--- src/rtl/hazard_ctrl.sv ---
// Pipeline hazard controller: load-use bubbles, memory-wait stalls, branch flushes, halt/error freeze.
// Optional stall-cycle statistics counter is built only when HAZARD_STATS_EN is defined.
module hazard_ctrl (
  input  logic        clk,
  input  logic        rst,
  input  logic [2:0]  regSelRs_D,
  input  logic [2:0]  regSelRt_D,
  input  logic        rsUsed_D,
  input  logic        rtUsed_D,
  input  logic        memRead_X,
  input  logic        writeEn_X,
  input  logic [2:0]  writeRegSel_X,
  input  logic        branchTaken_X,
  input  logic        memStall_M,
  input  logic        memDone_M,
  input  logic        halt_M,
  input  logic        err,
  output logic        pcHold,
  output logic        stallFD,
  output logic        stallDX,
  output logic        stallXM,
  output logic        flushFD,
  output logic        flushDX,
  output logic        err_out,
  output logic [15:0] stallCycles
);

  typedef enum logic [1:0] {RUN, MEMWAIT, HALTED} state_e;

  state_e state_q, state_d;
  logic   pendFlush_q, pendFlush_d;
  logic   err_q, err_d;
  logic   loadUse;

  assign loadUse = memRead_X & writeEn_X &
                   ((rsUsed_D & (regSelRs_D == writeRegSel_X)) |
                    (rtUsed_D & (regSelRt_D == writeRegSel_X)));

  always_comb begin
    state_d     = state_q;
    pendFlush_d = pendFlush_q;
    err_d       = err_q;
    pcHold      = 1'b0;
    stallFD     = 1'b0;
    stallDX     = 1'b0;
    stallXM     = 1'b0;
    flushFD     = 1'b0;
    flushDX     = 1'b0;
    if (rst) begin
      state_d     = RUN;
      pendFlush_d = 1'b0;
      err_d       = 1'b0;
    end else begin
      if (err) err_d = 1'b1;
      if (halt_M || err || state_q == HALTED) begin
        {pcHold, stallFD, stallDX, stallXM} = 4'b1111;
        state_d = HALTED;
      end else if (state_q == MEMWAIT) begin
        if (!memDone_M) {pcHold, stallFD, stallDX, stallXM} = 4'b1111;
        else            state_d = RUN;
      end else if (memStall_M) begin
        {pcHold, stallFD, stallDX, stallXM} = 4'b1111;
        state_d = MEMWAIT;
      end else if (branchTaken_X || pendFlush_q) begin
        // A load-use request in the same cycle is dropped: the flush kills the consumer anyway.
        {flushFD, flushDX} = 2'b11;
        pendFlush_d = 1'b0;
      end else if (loadUse) begin
        {pcHold, stallFD, flushDX} = 3'b111;
      end
      // A branch seen while the pipe is frozen must still redirect once it resumes.
      if (branchTaken_X && (stallFD || stallDX || stallXM)) pendFlush_d = 1'b1;
    end
  end

  always_ff @(posedge clk) begin
    state_q     <= state_d;
    pendFlush_q <= pendFlush_d;
    err_q       <= err_d;
  end

  assign err_out = err_q;

`ifdef HAZARD_STATS_EN
  logic [15:0] stallCnt_q, stallCnt_d;

  always_comb begin
    stallCnt_d = stallCnt_q;
    if (rst)                                  stallCnt_d = 16'h0000;
    else if (stallFD && stallCnt_q != 16'hFFFF) stallCnt_d = stallCnt_q + 16'h0001;
  end

  always_ff @(posedge clk) begin
    stallCnt_q <= stallCnt_d;
  end

  assign stallCycles = stallCnt_q;
`else
  assign stallCycles = 16'h0000;
`endif

endmodule

--- config.mk ---
export PLATFORM = asap7
export DESIGN_NAME = hazard_ctrl
export DESIGN_NICKNAME = d
export VERILOG_FILES = /design/src/rtl/hazard_ctrl.sv
export SDC_FILE = /design/constraint.sdc
export NUM_CORES = 1
export LEC_CHECK = 0
export BUFFER_PORTS_ARGS = -buffer_cell BUFx4_ASAP7_75t_R
export CORE_UTILIZATION = 30
export CORNER = WC
export CTS_CLUSTER_DIAMETER = 50
export DETAILED_ROUTE_END_ITERATION = 12
export HOLD_SLACK_MARGIN = 3.0
export MAX_ROUTING_LAYER = M5
export SLEW_MARGIN = 20
export SYNTH_ARGS = -nofsm -noshare
export SYNTH_HDL_FRONTEND = slang
export SYNTH_SLANG_ARGS = --single-unit
--- constraint.sdc ---
# times in ps, capacitances in fF
create_clock -name clk -period 630 [get_ports clk]
set_input_delay 189 -clock clk [delete_from_list [all_inputs] [get_ports clk]]
set_output_delay 189 -clock clk [all_outputs]
set_load 0.5 [all_outputs]
After elaboration in Yosys (flattened, before gate mapping)
Cells that the tools add are included.

Register bits: 4. Output and inout bits: 23. Word-level logic and storage cells: 64.

Equal/unequal tests: 9. Reduce and logical (&&, ||, !) cells: 13. Multiplexer cells: 33. Bitwise operators: 5.

Operators by type and width (number): 1-bit 2-to-1 mux (29); 2-bit 2-to-1 mux (4); 3-bit == test (2); 2-bit by 1-bit != test with 1-bit output, second input constant (3); 1-bit logical OR (5); 1-bit bitwise AND (4); 2-bit AND reduction (2); 4-bit AND reduction (1); 2-bit nonzero test (2); 3-bit != test, second input constant (1); 3-bit nonzero test (1); 2-bit by 1-bit == test with 1-bit output, second input constant (1); 2-bit == test, second input constant (1); 2-bit != test, second input constant (1); 2-bit OR reduction (1); 1-bit logical AND (1); 1-bit bitwise OR (1).

Longest topological paths before layout
Gate-level depths: netlist (run 1).

Depth after elaboration: 15. Gate-level depth with buffers: 6. Depth with buffers taken out: 4.

Least setup slack after synthesis (run 1)
OpenSTA, ideal clock, no wires.

Path kind: input port to output port. Start point: input regSelRs_D[1]. End point: output stallFD. Setup slack: 32.4 ps. Stages: 6. Arrival time: 408.6 ps. Required time: 441.0 ps. Path buffers: 2. Cell sequence: XNOR2x2 AND4x1 OA211x2 AO32x1 BUFx3 BUFx2.

Cells in the longest elaborated chain, start to end: 11.

Ends and longest elaborated chain: start: declaration (line 6) `input logic [2:0] regSelRs_D,`; 3-bit == test (line 36) `((rsUsed_D & (regSelRs_D == writeRegSel_X)) |`; 1-bit bitwise AND (line 36); 1-bit bitwise OR (line 36); 1-bit bitwise AND (line 35) `assign loadUse = memRead_X & writeEn_X &`; 1-bit 2-to-1 mux (line 68) `end else if (loadUse) begin`; 1-bit 2-to-1 mux (line 64) `end else if (branchTaken_X || pendFlush_q) begin`; 1-bit 2-to-1 mux (line 61) `end else if (memStall_M) begin`; 1-bit 2-to-1 mux (line 58) `end else if (state_q == MEMWAIT) begin`; 1-bit 2-to-1 mux (line 55) `if (halt_M || err || state_q == HALTED) begin`; 1-bit 2-to-1 mux (2 in series) (line 49) `if (rst) begin`; end: declaration (line 19) `output logic stallFD,`.

Every way passes these cells. The select of a mux whose other input is x is not followed.

Worst setup path after layout (run 1)
Start point: input writeRegSel_X[1]. End point: output stallFD.

Cells in the longest elaborated chain, start to end: 11.

Ends and longest elaborated chain: start: declaration (line 12) `input logic [2:0] writeRegSel_X,`; 3-bit == test (on tied branches) (line 36, 37); 1-bit bitwise AND (on tied branches) (line 36, 37); 1-bit bitwise OR (*) (line 36); 1-bit bitwise AND (*) (line 35); 1-bit 2-to-1 mux (*) (line 68); 1-bit 2-to-1 mux (*) (line 64); 1-bit 2-to-1 mux (*) (line 61); 1-bit 2-to-1 mux (*) (line 58); 1-bit 2-to-1 mux (*) (line 55); 1-bit 2-to-1 mux (*) (2 in series) (line 49).

Every way passes the cells marked *; elsewhere a longest branch is shown, timed or not. The select of a mux whose other input is x is not followed.

==> results.txt, run 1 <==
----------------------------------------------------
[Timing]
  Final-report max-slew violation count ... 0
  Period utilisation layout ... slightly below 100%
  Shortest clock period the worst path allows after layout ... about 620 ps
  Final Skew ... 2.21 ps
  Setup violators final ... 0
  Slew at the pin closest to its max-slew limit ... 106 ps
  Slew HR ... about two thirds
  Fin Hold WS ... 101 ps
  Total count of hold-check failures in the final report ... 0
  Highest attainable clock frequency ... between 1.5 and 2 GHz
  Unrepaired setup endpoints after global routing ... true

[Synth]
  Synthesized netlist cell count ... 60
  Mean cell area of the mapped netlist ... 0.104 um^2
  Number of distinct standard cells referenced by the synthesized netlist ... 18
  Summed instance area of the synthesized netlist ... 6.27 um^2
  Sequential cell area fraction in the yosys report ... 18.6%
  Total of flip-flops plus latches after synthesis ... 4
  Yosys warning count ... 1

[Power]
  Pleak ... between 100 and 150 nW
  Net Sw Power ... ~0.0000050 W
  Share of total power in combinational logic ... 38.0%
  Clock Power Share ... about 29%
  Peak supply drop ... 1080 uV
  Total power consumption of the routed design ... 0.0000204 W
  Internal power ... roughly 0.000015 W
  Switching power share of the total ... 24.7%
  Power share of the sequential group ... 32.7%
  Power density normalized to cell area ... 2200 nW/um^2

[GRT]
  Global routing usage on M3 ... about 6%
  Maximum number of pins on one net before global-route repair ... 8
  Global-route track usage on M4 ... 5.45%
  GRT Total Usage ... between 4 and 5%
  Total overflow reported by the global router ... 0
  GRT M2 Usage ... under 10%
  Most utilized layer in the global route result ... M3
  Via count of the first global-routing pass ... 537
  Wire length of the first global-routing pass ... 201 um

[Finish]
  Storage cell area ... 1.17 um^2
  Ant. Diodes ... 0
  Fraction of final layout cells with drive strength greater than 1 ... 53.6%
  Final-stage net count ... 106
  Post-Layout Cell Count ... 116
  Area growth, synth to finish ... 47.7%
  Count of filler cells inserted in the layout ... 123
  Area of the multi-input gates ... roughly 3.3 um^2

[Floorplan]
  Starting utilization of the core area ... 32.0%
  Die Width ... 6.57 um
  Cell Rows ... 16
  Area of the core region ... 19.6 um^2
  Vertical die dimension ... about 6.6 um
  Die area ... 43.2 um^2
  Top-level port count ... 43

[Route]
  M3 WL post-DR ... 50 um
  M2 Wirelength ... 37 um
  Overall routed net length ... ~130 um
  Post-DRT Antenna Nets ... 0
  Number of iterations in the first detailed-routing pass ... 2
  Detailed Route Iter0 Violations ... 13
  Sum of M4 wire segment lengths after detailed routing ... 26 um
  Vias per Instance ... 4.33
  Count of vias placed by the detailed router ... 502
  Final routed wire length divided by cell count ... roughly 1.1 um
  DRC viols ... 0

[Critical path]
  Crit path launch ... writeRegSel_X[1]
  Max Fanout on Critical Path ... 2
  Crit path DAT ... 435 ps
  CP Data Required Time ... 441 ps
  Critical path type ... input pin to primary output
  Origin of the critical flop-to-flop path ... state_q[1]
  Category of the worst setup path launch point ... input pin
  Type of element capturing the critical path ... primary output

[Clock tree]
  Cts bufs inserted ... 3
  Clock latency of the later-clocked register in the worst-skew pair ... 50 ps
  Clock transition time at the flip-flop clock pins of the worst setup and hold paths ... about 15 ps
  Cell chosen for the clock root ... BUFx2_ASAP7_75t_R
  Maximum buffer depth of the clock tree ... 2
  Clock Sink Count ... 4
  Number of hold-repair buffers added at the cts stage ... 0
  Level count of the clock H-tree ... 1
  Clock tree from TritonCTS ... built

[Placed design]
  Total placed cells including tap cells ... 113
  Total half-perimeter wirelength after legalization and detailed placement ... approximately 120 um
  Number of input and output port buffers inserted ... 26
  Final estimated routing congestion in global placement ... around 0.52

[Run]
  Number of maximum-capacitance constraint violations ... 0

[Worst hold path]
  Launch instance of the worst min-delay path ... err_out
  Class of the worst hold path ... flop to flop

[Outcome]
  Run status ... completed

----------------------------------------------------
## Yosys cell counts
library cell,instances,area [um^2]
AOI211x1_ASAP7_75t_R,1,0.175
OA211x2_ASAP7_75t_R,1,0.117
DFFHQNx1_ASAP7_75t_R,4,1.17
AOI21x1_ASAP7_75t_R,1,0.117
AND2x2_ASAP7_75t_R,3,0.262
NOR2x1_ASAP7_75t_R,2,0.175
TIELOx1_ASAP7_75t_R,1,0.0437
OA21x2_ASAP7_75t_R,5,0.510
AO32x1_ASAP7_75t_R,2,0.233
BUFx2_ASAP7_75t_R,19,1.39
BUFx3_ASAP7_75t_R,1,0.0875
XNOR2x2_ASAP7_75t_R,6,0.962
INVx1_ASAP7_75t_R,5,0.219
INVx2_ASAP7_75t_R,1,0.0583
NAND2x1_ASAP7_75t_R,2,0.175
AND3x1_ASAP7_75t_R,3,0.262
OAI21x1_ASAP7_75t_R,1,0.117
AND4x1_ASAP7_75t_R,2,0.204
## area by class of cell
| cell class | count | area share, % |
|---|---|---|
| clock buffers | 3 | 2.36 |
| inverters | 6 | 2.99 |
| multi-input cells | 29 | 35.7 |
| flip-flops and latches | 4 | 12.6 |
| well taps | 32 | 10.1 |
| tie cells | 16 | 7.56 |
| repair buffers | 26 | 28.7 |
## through the flow
stage	area, um^2	setup slack [ps]	utilization [%]	setup TNS (ps)
finish	9.26	5.56	47.2	0
CTS	9.26	3.28	47.2	0
detailed placement	9.04	3.28	46.1	0
floorplan	6.93	32.4	-	0
global placement	9.04	3.08	46.1	0
global route	9.26	-0.0581	47.2	-0.0581
## final timing paths
| kind | slack, ps | depth (start not counted) | to |
|---|---|---|---|
| setup / recovery | 6 | 6 | stallFD |
| hold / removal | 101 | 2 | err_out |
| setup reg to reg | 359 | 4 | pendFlush_q |
| hold reg to reg | 101 | 2 | err_out |
## per-layer routing
layer | part of all wire, % | vias to the layer above
M1 | - | 209
M2 | 29 | 218
M3 | 39 | 50
M4 | 20 | 25
M5 | 11 | 0
M6 | 0 | 0
M7 | 0 | -
## power groups by stage
stage	Combinational [W]	Sequential (W)	Clock, W
global placement	0.00000774	0.00000680	0
CTS	0.00000777	0.00000668	0.00000615
detailed placement	0.00000776	0.00000680	0
global route	0.00000813	0.00000670	0.00000649
finish	0.00000775	0.00000667	0.00000597
floorplan	0.00000554	0.00000676	0
## layout by cell type (no fill, tap or decap), types with 2 or more instances in the layout
cell | Yosys | layout
TIELOx1_ASAP7_75t_R | 1 | 16
BUFx4_ASAP7_75t_R | 0 | 26
OA21x2_ASAP7_75t_R | 5 | 5
XNOR2x2_ASAP7_75t_R | 6 | 6
AO32x1_ASAP7_75t_R | 2 | 2
AND3x1_ASAP7_75t_R | 3 | 3
NOR2x1_ASAP7_75t_R | 2 | 2
NAND2x1_ASAP7_75t_R | 2 | 2
INVx1_ASAP7_75t_R | 5 | 5
AND2x2_ASAP7_75t_R | 3 | 3
DFFHQNx1_ASAP7_75t_R | 4 | 4
BUFx2_ASAP7_75t_R | 19 | 3
AND4x1_ASAP7_75t_R | 2 | 2
## timing repair
item	in CTS	in global routing
setup buffers	0	0
gates resized for setup	0	0
endpoints found under the setup margin	0	2
## cells by family after synthesis
| group | share of synthesized area [%] |
|---|---|
| other | 0.698 |
| buffers and inverters | 27.9 |
| xor gates and xnor gates | 15.3 |
| and+or+nand+nor | 17.2 |
| DFF | 18.6 |
| AOI/OAI and AO/OA | 20.2 |
## worst max-delay path, cell delays in order
cell and delay (ps):
BUFx4_ASAP7_75t_R 30, XNOR2x2_ASAP7_75t_R 52, AND4x1_ASAP7_75t_R 26, OA211x2_ASAP7_75t_R 49, AO32x1_ASAP7_75t_R 48, BUFx4_ASAP7_75t_R 42
## sequential cells by signal (all words and copies together) (netlist names)
signal	flops
state_q	2
err_out	1
pendFlush_q	1
No activity file was read; power rests on OpenSTA's default activity.
==> run 2, diff against run 1 <==
- BUFFER_PORTS_ARGS: -buffer_cell BUFx4_ASAP7_75t_R -> unset
- DONT_BUFFER_PORTS: unset -> 1
==> run 2 against run 1 <==
Effect of this change: non-clock buffer count shrank 26; highest routed layer unchanged; critical path type unchanged; sequential cell count is the same; cell count shrank 22%; combinational power shrank 48%; first-iteration DRC count grew 62%; worst setup slack gained 74 ps; critical path depth shrank 2; worst hold slack gained 1.7 ps; sequential share of layout area grew 5.1 points.
==> results.txt, run 2 (synthesis results as in run 1) <==
----------------------------------------------------
[Timing]
  Highest attainable clock frequency ... 1.82 GHz (+13%)
  Setup violators final ... 0 (unchanged)
  Shortest clock period the worst path allows after layout ... 550 ps (-74.3 ps)
  Final-report max-slew violation count ... 0 (unchanged)
  Slew at the pin closest to its max-slew limit ... 108 ps (+1.66 ps)
  Period utilisation layout ... 87.3% (-12 points)
  Fin Hold WS ... 102 ps (+1.69 ps)
  Final Skew ... 0.687 ps (-1.52 ps)
  Unrepaired setup endpoints after global routing ... false
  Slew HR ... 66.3% (-0.52 points)
  Setup TNS ... 0 ps (unchanged)
  Total count of hold-check failures in the final report ... 0 (unchanged)

[Clock tree]
  Clock latency of the later-clocked register in the worst-skew pair ... 49 ps (about the same)
  Post-CTS resize count ... 0 (unchanged)
  Level count of the clock H-tree ... 1 (unchanged)
  Buffer count from post-CTS setup fixing ... 0 (unchanged)
  Number of hold-repair buffers added at the cts stage ... 0 (unchanged)
  Cell chosen for the clock root ... BUFx2_ASAP7_75t_R
  Clock Sink Count ... 4 (unchanged)
  Cts bufs inserted ... 3 (unchanged)
  Clock tree from TritonCTS ... built
  Clock transition time at the flip-flop clock pins of the worst setup and hold paths ... 16 ps (about the same)
  Maximum buffer depth of the clock tree ... 2 (unchanged)

[Worst hold path]
  Class of the worst hold path ... flop to flop
  Endpoint with the worst hold slack ... err_out
  Number of cells on the worst hold path ... 2 (unchanged)
  Launch instance of the worst min-delay path ... err_out

[Finish]
  Flip-flop count of the largest register after layout ... 2 (unchanged)
  Ant. Diodes ... 0 (unchanged)
  Final-stage net count ... 80 (-25%)
  Leading cell types in the layout, fill and taps excluded ... 16 x TIELOx1_ASAP7_75t_R, 6 x XNOR2x2_ASAP7_75t_R, 5 x INVx1_ASAP7_75t_R, 5 x OA21x2_ASAP7_75t_R, 4 x DFFHQNx1_ASAP7_75t_R
  Area growth, synth to finish ... 5.36%
  Most flops, register ... state_q
  Most common library cell in the layout ignoring fill and taps ... TIELOx1_ASAP7_75t_R
  Fraction of final layout cells with drive strength greater than 1 ... 32.8% (-21 points)

[Route]
  Count of vias placed by the detailed router ... 417 (-17%)
  Number of iterations in the first detailed-routing pass ... 2 (unchanged)
  DRC viols ... 0 (unchanged)
  Detailed Route Iter0 Violations ... 21 (+8)
  Post-DRT Antenna Nets ... 0 (unchanged)
  Final routed wire length divided by cell count ... 1.36 um (+22%)
  Overall routed net length ... 122 um (-5.4%)
  Vias per Instance ... 4.63 (+7.1%)

[Critical path]
  Critical path type ... input pin to primary output
  Endpoint of the worst-slack reg-to-reg timing path ... pendFlush_q
  Crit path DAT ... 361 ps (-74 ps)
  Max Fanout on Critical Path ... 2 (unchanged)
  R2r setup slk ... 357 ps (about the same)
  Category of the worst setup path launch point ... input pin
  CP Data Required Time ... 441 ps (about the same)
  Origin of the critical flop-to-flop path ... state_q[1]
  Crit path launch ... regSelRs_D[1]
  Type of element capturing the critical path ... primary output
  Number of cells traversed by the worst register-to-register path ... 4 (unchanged)

[Power]
  Pleak ... 55.4 nW (-47%)
  Peak supply drop ... 627 uV (-42%)
  Power density normalized to cell area ... 2550 nW/um^2 (+16%)

[Outcome]
  Run status ... completed

[GRT]
  Wire length of the first global-routing pass ... 179 um (-11%)
  Via count of the first global-routing pass ... 436 (-19%)
  Maximum number of pins on one net before global-route repair ... 8 (unchanged)
  Total overflow reported by the global router ... 0 (unchanged)
  GRT Total Usage ... 4.54% (-0.38 points)

[Placed design]
  Final estimated routing congestion in global placement ... 0.540 (+3.7%)
  Number of input and output port buffers inserted ... 0 (-100%)
  Total half-perimeter wirelength after legalization and detailed placement ... 112 um (-10%)

[Floorplan]
  Die Width ... 6.57 um (unchanged)
  Cell Rows ... 16 (unchanged)
  Vertical die dimension ... 6.57 um (unchanged)
  Die area ... 43.2 um^2 (unchanged)
  Top-level port count ... 43 (unchanged)
  Starting utilization of the core area ... 32.0% (unchanged)
  Area of the core region ... 19.6 um^2 (unchanged)

[Run]
  Number of maximum-capacitance constraint violations ... 0 (unchanged)

----------------------------------------------------
==> run 2: cell types whose count changed in the layout (fill, tap and decap cells not counted), sizes merged <==
cell | before | now
BUF | 29 | 3
==> run 2: metrics by stage <==
stage | worst slack, ps | total power, W | cells | cell area, um^2 | util [%]
global placement | 78.7 | 0.0000108 | 87 | 6.39 | 32.6
detailed placement | 78.9 | 0.0000108 | 87 | 6.39 | 32.6
finish | 79.8 | 0.0000168 | 90 | 6.60 | 33.7
CTS | 78.5 | 0.0000169 | 90 | 6.60 | 33.7
global route | 74.7 | 0.0000175 | 90 | 6.60 | 33.7
floorplan | 32.4 | 0.0000123 | 75 | 6.93 | -
==> run 2: critical path, stage by stage <==
cell	delay, ps
XNOR2x2_ASAP7_75t_R	46
AND4x1_ASAP7_75t_R	26
OA211x2_ASAP7_75t_R	49
AO32x1_ASAP7_75t_R	50
==> run 2: area by class of cell <==
cell class | instances | area [um^2]
clock buffer | 3 | 0.219
fill | 114 | 13.0
inverter | 6 | 0.277
multi-input combinational | 29 | 3.31
sequential | 4 | 1.17
tap | 32 | 0.933
tie | 16 | 0.700
==> run 2: per-layer routing <==
layer	track usage (%)	vias to the layer above	wire length, um
M1	-	157	-
M3	5.09	55	43
M7	-	-	0
M5	3.45	0	18
M6	-	0	0
M2	5.36	182	36
M4	3.96	23	24
==> run 2: power by group <==
group          internal (W)  switching (W)  leakage [nW]
sequential       0.00000635    0.000000310          11.7
combinational    0.00000233     0.00000168          40.9
clock            0.00000373     0.00000237          2.83
==> run 2: how the worst max path moves through the flow <==
stage,end,slack (ps),cells past startpoint
finish,stallFD,80,4
global route,pcHold,75,4
CTS,stallFD,79,4
detailed placement,stallFD,79,4
global placement,stallFD,79,4
floorplan,stallFD,32,6
